## src/rtl/perceptron_pkg.sv

```systemverilog
// Shared encodings and default sizing for the single-neuron perceptron controller.
package perceptron_pkg;

    localparam int PCT_N_IN      = 8;
    localparam int PCT_W_WIDTH   = 4;
    localparam int PCT_ACC_WIDTH = 8;

    typedef enum logic [1:0] {
        OP_LOAD_W = 2'b00,
        OP_LOAD_B = 2'b01,
        OP_INFER  = 2'b10,
        OP_TRAIN  = 2'b11
    } op_e;

    typedef enum logic [1:0] {
        ST_IDLE   = 2'd0,
        ST_ACCUM  = 2'd1,
        ST_DECIDE = 2'd2,
        ST_UPDATE = 2'd3
    } state_e;

endpackage

```

## src/rtl/sat_step.sv

```systemverilog
// Signed +1/-1 step that clamps at the two's-complement limits instead of wrapping.
module sat_step #(
    parameter int W = 4
) (
    input  logic [W-1:0] val_i,
    input  logic         up_i,
    output logic [W-1:0] res_o
);

    localparam logic [W-1:0] MAX_V = {1'b0, {(W-1){1'b1}}};
    localparam logic [W-1:0] MIN_V = {1'b1, {(W-1){1'b0}}};

    always_comb begin
        if (up_i) begin
            res_o = (val_i == MAX_V) ? MAX_V : val_i + W'(1);
        end else begin
            res_o = (val_i == MIN_V) ? MIN_V : val_i - W'(1);
        end
    end

endmodule

```

## src/rtl/perceptron_ctrl.sv

```systemverilog
// Command sequencer and weight store: bit-serial accumulate, threshold, and
// perceptron-rule weight update on a training mismatch.
module perceptron_ctrl
    import perceptron_pkg::*;
#(
    parameter int N_IN      = PCT_N_IN,
    parameter int W_WIDTH   = PCT_W_WIDTH,
    parameter int ACC_WIDTH = PCT_ACC_WIDTH,
    localparam int IDX_W    = (N_IN > 1) ? $clog2(N_IN) : 1
) (
    input  logic                 clk,
    input  logic                 rst_n,
    input  logic                 cmd_valid,
    output logic                 cmd_ready,
    input  logic [1:0]           cmd_op,
    input  logic [IDX_W-1:0]     cmd_addr,
    input  logic [N_IN-1:0]      cmd_data,
    input  logic                 cmd_label,
    output logic                 res_valid,
    output logic                 res_out,
    output logic [ACC_WIDTH-1:0] res_acc,
    output logic                 res_err,
    input  logic [IDX_W-1:0]     rd_addr,
    output logic [W_WIDTH-1:0]   rd_data,
    output logic [W_WIDTH-1:0]   rd_bias
);

    localparam logic [1:0] S_IDLE   = ST_IDLE;
    localparam logic [1:0] S_ACCUM  = ST_ACCUM;
    localparam logic [1:0] S_DECIDE = ST_DECIDE;
    localparam logic [1:0] S_UPDATE = ST_UPDATE;
    localparam logic [IDX_W-1:0] IDX_LAST = IDX_W'(N_IN - 1);

    logic [1:0]           state_q, state_d;
    logic [IDX_W-1:0]     idx_q, idx_d;
    logic [N_IN-1:0]      x_q, x_d;
    logic                 label_q, label_d;
    logic                 train_q, train_d;
    logic [ACC_WIDTH-1:0] acc_q, acc_d;
    logic [ACC_WIDTH-1:0] res_acc_q, res_acc_d;
    logic                 res_out_q, res_out_d;
    logic                 res_err_q, res_err_d;
    logic                 res_valid_q, res_valid_d;
    logic [W_WIDTH-1:0]   bias_q, bias_d;
    logic [W_WIDTH-1:0]   w_q [N_IN];
    logic [W_WIDTH-1:0]   w_d [N_IN];

    logic                 accept;
    logic                 load_w_we;
    logic                 upd_we;
    logic                 mismatch;
    logic [W_WIDTH-1:0]   w_cur;
    logic [W_WIDTH-1:0]   w_step;
    logic [W_WIDTH-1:0]   bias_step;
    logic [ACC_WIDTH-1:0] w_sext;
    logic [ACC_WIDTH-1:0] bias_sext;

    // Ready is gated by rst_n so nothing can be accepted during reset.
    assign cmd_ready = rst_n && (state_q == S_IDLE);
    assign accept    = cmd_valid && cmd_ready;
    assign load_w_we = accept && (cmd_op == OP_LOAD_W);
    assign upd_we    = (state_q == S_UPDATE) && x_q[idx_q];

    assign w_cur     = w_q[idx_q];
    assign w_sext    = {{(ACC_WIDTH-W_WIDTH){w_cur[W_WIDTH-1]}}, w_cur};
    assign bias_sext = {{(ACC_WIDTH-W_WIDTH){bias_q[W_WIDTH-1]}}, bias_q};
    assign mismatch  = train_q && ((~acc_q[ACC_WIDTH-1]) != label_q);

    sat_step #(.W(W_WIDTH)) u_w_step (
        .val_i (w_cur),
        .up_i  (label_q),
        .res_o (w_step)
    );

    sat_step #(.W(W_WIDTH)) u_bias_step (
        .val_i (bias_q),
        .up_i  (label_q),
        .res_o (bias_step)
    );

    // Each weight takes a host load or, during UPDATE, its own stepped value.
    genvar gi;
    generate
        for (gi = 0; gi < N_IN; gi++) begin : g_w
            assign w_d[gi] = (load_w_we && (cmd_addr == IDX_W'(gi))) ? cmd_data[W_WIDTH-1:0] :
                             (upd_we && (idx_q == IDX_W'(gi)))       ? w_step :
                                                                       w_q[gi];
        end
    endgenerate

    always_comb begin
        state_d     = state_q;
        idx_d       = idx_q;
        x_d         = x_q;
        label_d     = label_q;
        train_d     = train_q;
        acc_d       = acc_q;
        res_acc_d   = res_acc_q;
        res_out_d   = res_out_q;
        res_err_d   = res_err_q;
        res_valid_d = 1'b0;
        bias_d      = bias_q;

        case (state_q)
            S_IDLE: begin
                if (accept) begin
                    if (cmd_op == OP_LOAD_B) begin
                        bias_d = cmd_data[W_WIDTH-1:0];
                    end else if (cmd_op == OP_INFER || cmd_op == OP_TRAIN) begin
                        x_d     = cmd_data;
                        label_d = cmd_label;
                        train_d = (cmd_op == OP_TRAIN);
                        acc_d   = bias_sext;
                        idx_d   = '0;
                        state_d = S_ACCUM;
                    end
                end
            end
            S_ACCUM: begin
                if (x_q[idx_q]) begin
                    acc_d = acc_q + w_sext;
                end
                if (idx_q == IDX_LAST) begin
                    idx_d   = '0;
                    state_d = S_DECIDE;
                end else begin
                    idx_d = idx_q + IDX_W'(1);
                end
            end
            S_DECIDE: begin
                res_acc_d   = acc_q;
                res_out_d   = ~acc_q[ACC_WIDTH-1];
                res_err_d   = mismatch;
                res_valid_d = 1'b1;
                idx_d       = '0;
                state_d     = mismatch ? S_UPDATE : S_IDLE;
            end
            S_UPDATE: begin
                if (idx_q == '0) begin
                    bias_d = bias_step;
                end
                if (idx_q == IDX_LAST) begin
                    idx_d   = '0;
                    state_d = S_IDLE;
                end else begin
                    idx_d = idx_q + IDX_W'(1);
                end
            end
            default: begin
                state_d = S_IDLE;
            end
        endcase
    end

    always_ff @(posedge clk) begin
        if (!rst_n) begin
            state_q     <= S_IDLE;
            idx_q       <= '0;
            x_q         <= '0;
            label_q     <= 1'b0;
            train_q     <= 1'b0;
            acc_q       <= '0;
            res_acc_q   <= '0;
            res_out_q   <= 1'b0;
            res_err_q   <= 1'b0;
            res_valid_q <= 1'b0;
            bias_q      <= '0;
            for (int i = 0; i < N_IN; i++) begin
                w_q[i] <= '0;
            end
        end else begin
            state_q     <= state_d;
            idx_q       <= idx_d;
            x_q         <= x_d;
            label_q     <= label_d;
            train_q     <= train_d;
            acc_q       <= acc_d;
            res_acc_q   <= res_acc_d;
            res_out_q   <= res_out_d;
            res_err_q   <= res_err_d;
            res_valid_q <= res_valid_d;
            bias_q      <= bias_d;
            for (int i = 0; i < N_IN; i++) begin
                w_q[i] <= w_d[i];
            end
        end
    end

    assign res_valid = res_valid_q;
    assign res_out   = res_out_q;
    assign res_acc   = res_acc_q;
    assign res_err   = res_err_q;
    assign rd_data   = w_q[rd_addr];
    assign rd_bias   = bias_q;

endmodule

```

## config.mk

```make
export PLATFORM = ihp-sg13g2
export DESIGN_NAME = perceptron_ctrl
export DESIGN_NICKNAME = d
export VERILOG_FILES = /design/src/rtl/perceptron_pkg.sv /design/src/rtl/sat_step.sv /design/src/rtl/perceptron_ctrl.sv
export SDC_FILE = /design/constraint.sdc
export NUM_CORES = 1
export LEC_CHECK = 0
export ABC_AREA = 1
export BUFFER_PORTS_ARGS = -buffer_cell sg13g2_buf_2
export CAP_MARGIN = 20
export CORE_ASPECT_RATIO = 1.5
export CORE_UTILIZATION = 50
export DETAILED_ROUTE_END_ITERATION = 8
export PLACE_DENSITY = 0.67
export SYNTH_ARGS = -nofsm -noshare
export SYNTH_HDL_FRONTEND = slang
export SYNTH_SLANG_ARGS = --single-unit
```

## constraint.sdc

```tcl
create_clock -name clk -period 2.83 [get_ports clk]
set_clock_uncertainty 0.1 [all_clocks]
set_input_delay 0.566 -clock clk [delete_from_list [all_inputs] [get_ports clk]]
set_output_delay 0.566 -clock clk [all_outputs]
set_load 0.1 [all_outputs]
```

==> metrics, run 1 <==
Rows=41; share of layout cells above drive strength 1=0.1036; Main synth FF type=dfrbpq_1; first-pass GRT wire length=29690 microns; min-delay src=res_err$_SDFFE_PN0P_; CP max-delay cell=buf_2; Fin. Hold Viols=0; Worst Hold Path EP=res_err$_SDFFE_PN0P_; synthesized area=0.008491 sq mm; gpl congestion=0.5236; count of input and output buffers=39; num tapcells=0; worst skew pair latency=0.29 ns; setup TNS=0 ns; 1st-pass router iterations=4; fin. max-slew vios=0; GRT busiest layer=Metal2; TritonCTS clock tree=built; Ant. Diodes=0; Reg clk slew, reported paths=0.03 ns; Final period util=0.7462; flops & latches, synth=73; worst slew pin tran=0.5347 ns; R2R Path End=w_q[1][1]$_SDFFCE_PN0P_; die area=0.02752 sq mm; DIE HEIGHT=194.6 microns; Starting Density=0.5165; overall global routing resource usage=0.09570; GR Layer Usage Metal2=0.2633; CTS Buf Count=17; VDD IR-drop max=0.01059 V; Netlist cell types=30; largest net degree at the start of global routing=17; CTS Root Cell=buf_8; Post-CTS Repair Setup Buffers=0; leakage power=448.9 nW; CP Cell Sequence=buf_2, inv_1, buf_1, a21oi_1, a21oi_1, a22oi_1, buf_2; DRT iter0 DRCs=370; vias in the first global route=4542; GR Util Metal3=0.1290; Post-DRT Antenna Nets=0; # resized after CTS=0; via count=4744; total grt overflow=0; max incr delay on CP=0.24 ns; Slew HR=0.7867; drt via density=6.145; Area Growth Syn to Fin=17.44%; total power=0.003793 W; I/O Pins=40; drt wl/cell=24.27 microns; nets=787; placed cell areas=0.009184 sq mm; commonest non-fill, non-tap cell in the layout=o21ai_1; Worst Setup End Kind=primary output; Tmin final=2.112 ns; # Max-Cap Violations=0; P per Cell Area=380.3 mW/mm^2; initial antenna violation count=0; final wirelength=18730 microns; CTS Sinks=73; register area share after synthesis=0.4212; grt Metal4 use=0.004046; DRC Markers=0; setup slack, reg-to-reg=0.72 ns; status=complete, but fails checks; peak fanout along the critical path=8; RSZ-0062 raised after global routing=false; Core Region=0.01644 sq mm; violated checks=fanout limit; crit path DAT=1.45 ns; Startpoint Class=input port; Min-Delay Path Class=flip-flop to flip-flop; setup violators final=0; final instance area=0.009972 sq mm; Synth Area per Inst=13.27 sq um; deepest clock path buffer count=2; Max Fclk=473.6 MHz; YS warnings=1; cells after synthesis=640; commonest cells after routing, fill and taps aside=o21ai_1 (109), a21oi_1 (106), inv_1 (100), nand2_1 (78); # H-tree levels=4; worst-case reg-to-reg path depth=12; Hold Path Depth=2; max-fanout violation count=1; required time of the worst setup path=2.16 ns; Die X=141.4 microns; Setup CP Type=input port to primary output; CTS Hold Buffers Added=0; DP HPWL=15080 microns
[state kept, by name, summed over array words and instances, names as in the netlist, named ones only]
| signal | count |
|---|---|
| res_acc | 8 |
| label_q | 1 |
| res_err | 1 |
| res_out | 1 |
| x_q | 8 |
| rd_bias | 4 |
| acc_q | 8 |
| train_q | 1 |
| w_q | 32 |
| state_q | 2 |
| res_valid | 1 |
| idx_q | 3 |
[logic make-up (layout without fill, tap and decap cells)]
kind of cell,count (synthesis),after routing,share of synthesized area
xor gates and xnor gates,9,9,0.01539
buffers and inverters,129,189,0.1120
and+or+nand+nor,188,188,0.1844
DFF,73,73,0.4212
AOI/OAI and AO/OA,240,240,0.2662
other,1,73,0.0008547
[synthesized netlist by cell type, types with 5 or more instances]
cell / instances / area, sq um
nand4_1: 5 / 54.43
nand2_2: 11 / 119.8
dfrbpq_1: 73 / 3576
o21ai_1: 109 / 988.8
buf_1: 15 / 108.9
nand3_1: 40 / 362.9
a221oi_1: 8 / 116.1
nor2_1: 32 / 232.2
a21oi_1: 106 / 961.6
nand2_1: 78 / 566.1
inv_2: 5 / 36.29
buf_2: 7 / 63.50
a22oi_1: 12 / 130.2
a21o_1: 5 / 63.50
inv_1: 93 / 506.2
xnor2_1: 8 / 116.1
nor3_1: 5 / 45.36
[worst max path at each step]
stage / start / to / slack (ns) / depth (start not counted)
after global routing: flip-flop / w_q[5][1]$_SDFFCE_PN0P_ / 0.50 / 12
after global placement: flip-flop / w_q[1][1]$_SDFFCE_PN0P_ / 0.75 / 12
final: rd_addr[2] / rd_data[3] / 0.72 / 7
after floorplan: rd_addr[0] / rd_data[0] / 0.57 / 5
after detailed placement: rd_addr[2] / rd_data[3] / 0.72 / 7
after CTS: flip-flop / w_q[1][1]$_SDFFCE_PN0P_ / 0.71 / 12
[metal layers]
layer / wire length, microns / up-vias / share of wire
Metal1: - / 2396 / -
Metal5: 0 / - / 0
Metal3: 7150 / 181 / 0.38
Metal2: 10290 / 2167 / 0.55
Metal4: 1289 / 0 / 0.069
[report_power, final]
group | total, W | internal [W] | switching [W]
sequential | 0.00170 | 0.00161 | 0.0000893
combinational | 0.000879 | 0.000213 | 0.000666
clock | 0.00121 | 0.000852 | 0.000360
[layout make-up]
| type | instances | area (sq um) |
|---|---|---|
| multi-input cells | 437 | 3957 |
| repair buffers | 65 | 542.5 |
| inverters | 100 | 578.8 |
| flip-flops and latches | 73 | 3576 |
| clock buffers | 17 | 749.3 |
| tie cells | 73 | 529.8 |
| clock inverters | 7 | 38.10 |
| fillers | 925 | 6468 |
[worst max-delay path, delay by kind of cell]
family	cells	cell delay [ns]
buffers and inverters	4	0.58
AO/OA/AOI/OAI	3	0.29
[per-stage QoR]
| step | util | hold WS (ns) | cells | setup WS [ns] |
|---|---|---|---|---|
| 3_5_place_dp | 0.5587 | 0.1993 | 748 | 0.7203 |
| 6_report | 0.6066 | 0.2027 | 772 | 0.7183 |
| 4_1_cts | 0.6066 | 0.2070 | 772 | 0.7146 |
| 5_1_grt | 0.6066 | 0.2225 | 772 | 0.4985 |
| 3_3_place_gp | 0.5587 | 0.1974 | 748 | 0.7540 |
| 2_1_floorplan | - | 0.1720 | 712 | 0.5666 |
Note: power is estimated with default switching activity, not from simulation.
==> run 2: changes to the inputs <==
==> constraint.sdc (replaced) <==
create_clock -name clk -period 2.1 [get_ports clk]
set_clock_uncertainty 0.1 [all_clocks]
set_input_delay 0.42 -clock clk [delete_from_list [all_inputs] [get_ports clk]]
set_output_delay 0.42 -clock clk [all_outputs]
set_load 0.1 [all_outputs]
==> metrics, run 2 (synthesized netlist as in run 1, its figures left out) <==
register name with the most flops=w_q; placed cell areas=0.009290 sq mm (+1.1%); num tapcells=0 (unchanged); max incr delay on CP=0.25 ns (about the same); die area=0.02752 sq mm (unchanged); setup violators final=0 (unchanged); Ant. Diodes=0 (unchanged); CTS Root Cell=buf_8; peak fanout along the critical path=8 (unchanged); # Max-Cap Violations=0 (unchanged); leakage power=437.3 nW (-2.6%); via count=4861 (+2.5%); worst skew pair latency=0.31 ns (+0.02 ns); initial antenna violation count=0 (unchanged); commonest cells after routing, fill and taps aside=o21ai_1 (109), a21oi_1 (106), inv_1 (100), nand2_1 (78), tiehi (73); I/O Pins=40 (unchanged); number of flip-flops under the largest register name=32 (unchanged); required time of the worst setup path=2.17 ns (about the same); Rows=41 (unchanged); P per Cell Area=512.1 mW/mm^2 (+35%); cell family with most CP delay=simple AND/OR/NAND/NOR gates; Post-DRT Antenna Nets=0 (unchanged); Slew HR=0.8974 (+0.1106); CTS Sinks=73 (unchanged); drt via density=6.216 (+1.2%); final instance area=0.01010 sq mm (+1.3%); crit path DAT=2.01 ns (+0.56 ns); 1st-pass router iterations=5 (+1); DIE HEIGHT=194.6 microns (unchanged); Finished Layout Cells=782 (+1.3%); largest net degree at the start of global routing=17 (unchanged); Final period util=0.9251; min-delay src=cmd_data[5]; Fin. Hold Viols=0 (unchanged); commonest non-fill, non-tap cell in the layout=o21ai_1; DP HPWL=15350 microns (+1.8%); Max Fclk=514.7 MHz; # H-tree levels=4 (unchanged); worst slew pin tran=0.2574 ns (-0.2773 ns); gpl congestion=0.5222 (-0.27%); Starting Density=0.5165 (unchanged); Core Region=0.01644 sq mm (unchanged); Reg clk slew, reported paths=0.03 ns (about the same); final wirelength=19020 microns (+1.5%); DRC Markers=0 (unchanged); overall global routing resource usage=0.09711 (+0.001409); Tmin final=1.943 ns; DRT iter0 DRCs=344 (-7.0%); deepest clock path buffer count=2 (unchanged); CTS Hold Buffers Added=0 (unchanged); Worst Setup End Kind=flip-flop; share of layout cells above drive strength 1=0.1113 (+0.007626); Area Growth Syn to Fin=18.93%; Startpoint Class=flip-flop; drt wl/cell=24.32 microns (+0.22%); Setup CP Type=flip-flop to flip-flop; Die X=141.4 microns (unchanged); Min-Delay Path Class=input port to flip-flop; CP Cell Sequence=buf_1, nand2_1, nand3_1, nand3_1, nand2_1, inv_1, nor3_1, nand2_1, nor2_1, o21ai_1, buf_1, o21ai_1, o21ai_1; CTS Buf Count=17 (unchanged); max-fanout violation count=1 (unchanged); CP Buf/Inv Count=3 (-1); total grt overflow=0 (unchanged); VDD IR-drop max=0.006078 V (-43%); fin. max-slew vios=0 (unchanged); TritonCTS clock tree=built; nets=797 (+1.3%); violated checks=fanout limit; first-pass GRT wire length=29920 microns (+0.80%); placed insts=757 (+1.2%); count of input and output buffers=39 (unchanged); vias in the first global route=4554 (+0.26%); status=complete, but fails checks; setup slack, reg-to-reg=0.16 ns (-0.56 ns); CP max-delay cell=dfrbpq_2
-- run 2: final cells by class --
type	count	area, sq um
Fill cell	942	6341
Clock buffer	17	749.3
Multi-Input combinational cell	437	3957
Clock inverter	7	38.10
Timing Repair Buffer	75	665.9
Tie cell	73	529.8
Sequential cell	73	3580
Inverter	100	578.8
-- run 2: tightest hold or removal path, stage by stage --
cell and delay (ns):
buf_2 0.06, inv_1 0.03, a21oi_1 0.05
-- run 2: per-stage QoR --
stage          power [W]  hold slack [ns]  setup TNS (ns)    util  setup slack, ns
2_1_floorplan   0.003213           0.1720               0       -         0.008937
3_3_place_gp    0.003517           0.1964               0  0.5651          0.09150
3_5_place_dp    0.003538           0.2097               0  0.5651         0.006956
4_1_cts         0.005189           0.1802               0  0.6131          0.04347
5_1_grt         0.005386           0.1373       -0.004650  0.6143        -0.004650
6_report        0.005172           0.1792               0  0.6143           0.1572
-- run 2: routing by layer --
metal / wire (microns) / GRT usage / up-vias
Metal1: - / - / 2419
Metal2: 10320 / 0.2638 / 2230
Metal3: 7293 / 0.1321 / 210
Metal4: 1401 / 0.005988 / 2
Metal5: 5 / 0 / -
-- run 2: what timing repair did --
item	4_1_cts	5_1_grt
resized for setup	1	3
endpoints found under the setup margin	1	21
setup buffers	0	1
-- run 2: path summary, 6_finish.rpt --
kind,endpoint,cells after the start
worst max-delay path,w_q[2][1]$_SDFFCE_PN0P_,13
worst min-delay path,x_q[5]$_SDFFE_PN0P_,3
worst max register to register,w_q[2][1]$_SDFFCE_PN0P_,13
worst min register to register,res_err$_SDFFE_PN0P_,2
-- run 2: power breakdown --
part           switching [W]  internal [W]
logic               0.000914      0.000328
registers           0.000120       0.00217
clock network       0.000486       0.00115
total                0.00152       0.00365
==> run 3: changes to the inputs <==
--- a/config.mk
+++ b/config.mk
@@ -12,6 +12,7 @@
 export CORE_UTILIZATION = 50
 export DETAILED_ROUTE_END_ITERATION = 8
 export PLACE_DENSITY = 0.67
+export REMOVE_ABC_BUFFERS = 1
 export SYNTH_ARGS = -nofsm -noshare
 export SYNTH_HDL_FRONTEND = slang
 export SYNTH_SLANG_ARGS = --single-unit
==> metrics, run 3 (synthesized netlist as in run 1, its figures left out) <==
status=complete, but fails checks; violated checks=fanout limit; Fin. Hold Viols=0 (unchanged); GR Layer Usage Metal2=0.2560 (-0.007768); Hold Path Depth=3 (unchanged); TritonCTS clock tree=built; Slew HR=0.8662 (-0.03116); CP max-delay cell=dfrbpq_1; Starting Density=0.5165 (unchanged); drt wl/cell=24.65 microns (+1.4%); setup slack, reg-to-reg=0.14 ns (-0.02 ns); register name with the most flops=w_q; gpl congestion=0.5199 (-0.44%); grt Metal4 use=0.009872 (+0.003884); nets=795 (-0.25%); P per Cell Area=508.7 mW/mm^2 (-0.67%); CP Cell Sequence=inv_8, buf_1, a21oi_1, o21ai_1, nand3_1, nand2_1, xnor2_1, nand2_2, nand2_2, nand2_2, nand3_1, nand2_2, inv_2, nand2b_2, nand2_1, nand2_1, nand3_1, a21oi_1; R2R Path End=acc_q[6]$_SDFFE_PN0P_; worst-case reg-to-reg path depth=18 (+5); # Max-Cap Violations=0 (unchanged); VDD IR-drop max=0.01909 V (+210%); CTS Buf Count=17 (unchanged); CTS Hold Buffers Added=0 (unchanged); CTS Root Cell=buf_8; CTS Sinks=73 (unchanged); required time of the worst setup path=2.17 ns (about the same); # H-tree levels=4 (unchanged); Setup CP Type=flip-flop to flip-flop; I/O Pins=40 (unchanged); crit path DAT=2.03 ns (+0.02 ns); combinational share of power=0.244 (+0.004); first-pass GRT wire length=29900 microns (about the same); final wirelength=19230 microns (+1.1%); fin. max-slew vios=0 (unchanged); overall global routing resource usage=0.09704 (about the same); Min-Delay Path Class=input port to flip-flop; max incr delay on CP=0.34 ns (+0.09 ns); deepest clock path buffer count=2 (unchanged); drt via density=6.174 (-0.67%); Worst Hold Path EP=x_q[7]$_SDFFE_PN0P_; Core Region=0.01644 sq mm (unchanged); Tmin final=1.964 ns (+0.02102 ns); min-delay src=cmd_data[7]; Rows=41 (unchanged); Die X=141.4 microns (unchanged); switching power=0.001516 W (-0.22%); setup violators final=0 (unchanged); internal power=0.003668 W (+0.46%); peak fanout along the critical path=8 (unchanged); 1st-pass router iterations=4 (-1); commonest cells after routing, fill and taps aside=o21ai_1 (109), a21oi_1 (106), inv_1 (100), nand2_1 (78), tiehi (73); vias in the first global route=4600 (+1.0%); via count=4816 (-0.93%); share of layout cells above drive strength 1=0.1128 (+0.001567); Seq pwr share=0.443 (about the same); leakage power=438.5 nW (+0.28%); die area=0.02752 sq mm (unchanged); Final period util=0.9351 (+0.01001); sw frac=0.2924 (-0.001406); Max Fclk=509.2 MHz (-1.1%); initial antenna violation count=0 (unchanged); final core occ=0.6200 (+0.005739); Startpoint Class=flip-flop; clock network power share=0.313 (-0.003); worst skew pair latency=0.30 ns (about the same); Post-DRT Antenna Nets=0 (unchanged); DRC Markers=0 (unchanged); commonest non-fill, non-tap cell in the layout=o21ai_1; DRT iter0 DRCs=487 (+42%); Reg clk slew, reported paths=0.03 ns (about the same); DIE HEIGHT=194.6 microns (unchanged); setup TNS=0 ns (unchanged); Worst Setup End Kind=flip-flop; num tapcells=0 (unchanged); max-fanout violation count=1 (unchanged); Critical Path Most Common Cell=nand2_2; total grt overflow=0 (unchanged); Area Growth Syn to Fin=20.04%; DP HPWL=15300 microns (-0.31%); worst slew pin tran=0.3355 ns (+0.07813 ns); largest net degree at the start of global routing=17 (unchanged); Ant. Diodes=0 (unchanged); GR Util Metal3=0.1350 (+0.002850); GRT busiest layer=Metal2; number of flip-flops under the largest register name=32 (unchanged); count of input and output buffers=39 (unchanged)
-- run 3: changes by cell type in the layout (fill, tap and decap cells not counted), sizes merged --
| cell | previous run | this run |
|---|---|---|
| buf | 92 | 90 |
-- run 3: worst max path at each step --
stage	slack (ns)	endpoint
after floorplan	-0.30	acc_q[3]$_SDFFE_PN0P_
after global placement	0.02	w_q[1][1]$_SDFFCE_PN0P_
after detailed placement	-0.04	w_q[1][1]$_SDFFCE_PN0P_
after CTS	0.04	w_q[6][2]$_SDFFCE_PN0P_
after global routing	-0.008	acc_q[6]$_SDFFE_PN0P_
final	0.14	acc_q[6]$_SDFFE_PN0P_
-- run 3: per-layer routing --
layer,vias up,routed length (microns)
Metal5,-,1
Metal2,2158,9961
Metal1,2412,-
Metal4,2,1801
Metal3,244,7463
-- run 3: area by class of cell --
type / instances / area (sq um)
multi-input cells: 437 / 3964
inverters: 100 / 578.8
clock buffers: 17 / 749.3
clock inverters: 7 / 38.10
tie cells: 73 / 529.8
repair buffers: 73 / 754.8
fillers: 914 / 6247
flip-flops and latches: 73 / 3578
-- run 3: per-stage QoR --
step	power [W]	hold slack [ns]	cells	instance area [sq um]	setup WS [ns]
after floorplan	0.003141	0.1720	683	8642	-0.3018
after CTS	0.005202	0.1700	777	10160	0.03897
after global routing	0.005386	0.1829	780	10190	-0.007682
after detailed placement	0.003526	0.2033	750	9326	-0.03541
final	0.005185	0.1904	780	10190	0.1362
after global placement	0.003501	0.1991	750	9326	0.01696
-- run 3: power by group through the flow --
stage / clock (W) / sequential, W / combinational, W
5_1_grt: 0.00171 / 0.00231 / 0.00137
4_1_cts: 0.00165 / 0.00230 / 0.00125
6_report: 0.00162 / 0.00229 / 0.00127
2_1_floorplan: 0 / 0.00255 / 0.000595
3_5_place_dp: 0 / 0.00231 / 0.00121
3_3_place_gp: 0 / 0.00231 / 0.00119
-- run 3: critical path: cells and delay by family (launching register included) --
family,cells,cell delay (ns)
simple gates,11,0.75
flops,1,0.34
compound gates,3,0.24
buf+inv,3,0.22
xor+xnor,1,0.19
-- run 3: what timing repair did --
item | 4_1_cts | 5_1_grt
cloned | 0 | 0
pin swaps | 2 | 2
resized for setup | 0 | 4
setup buffers | 3 | 3
setup endpoints to repair | 10 | 26
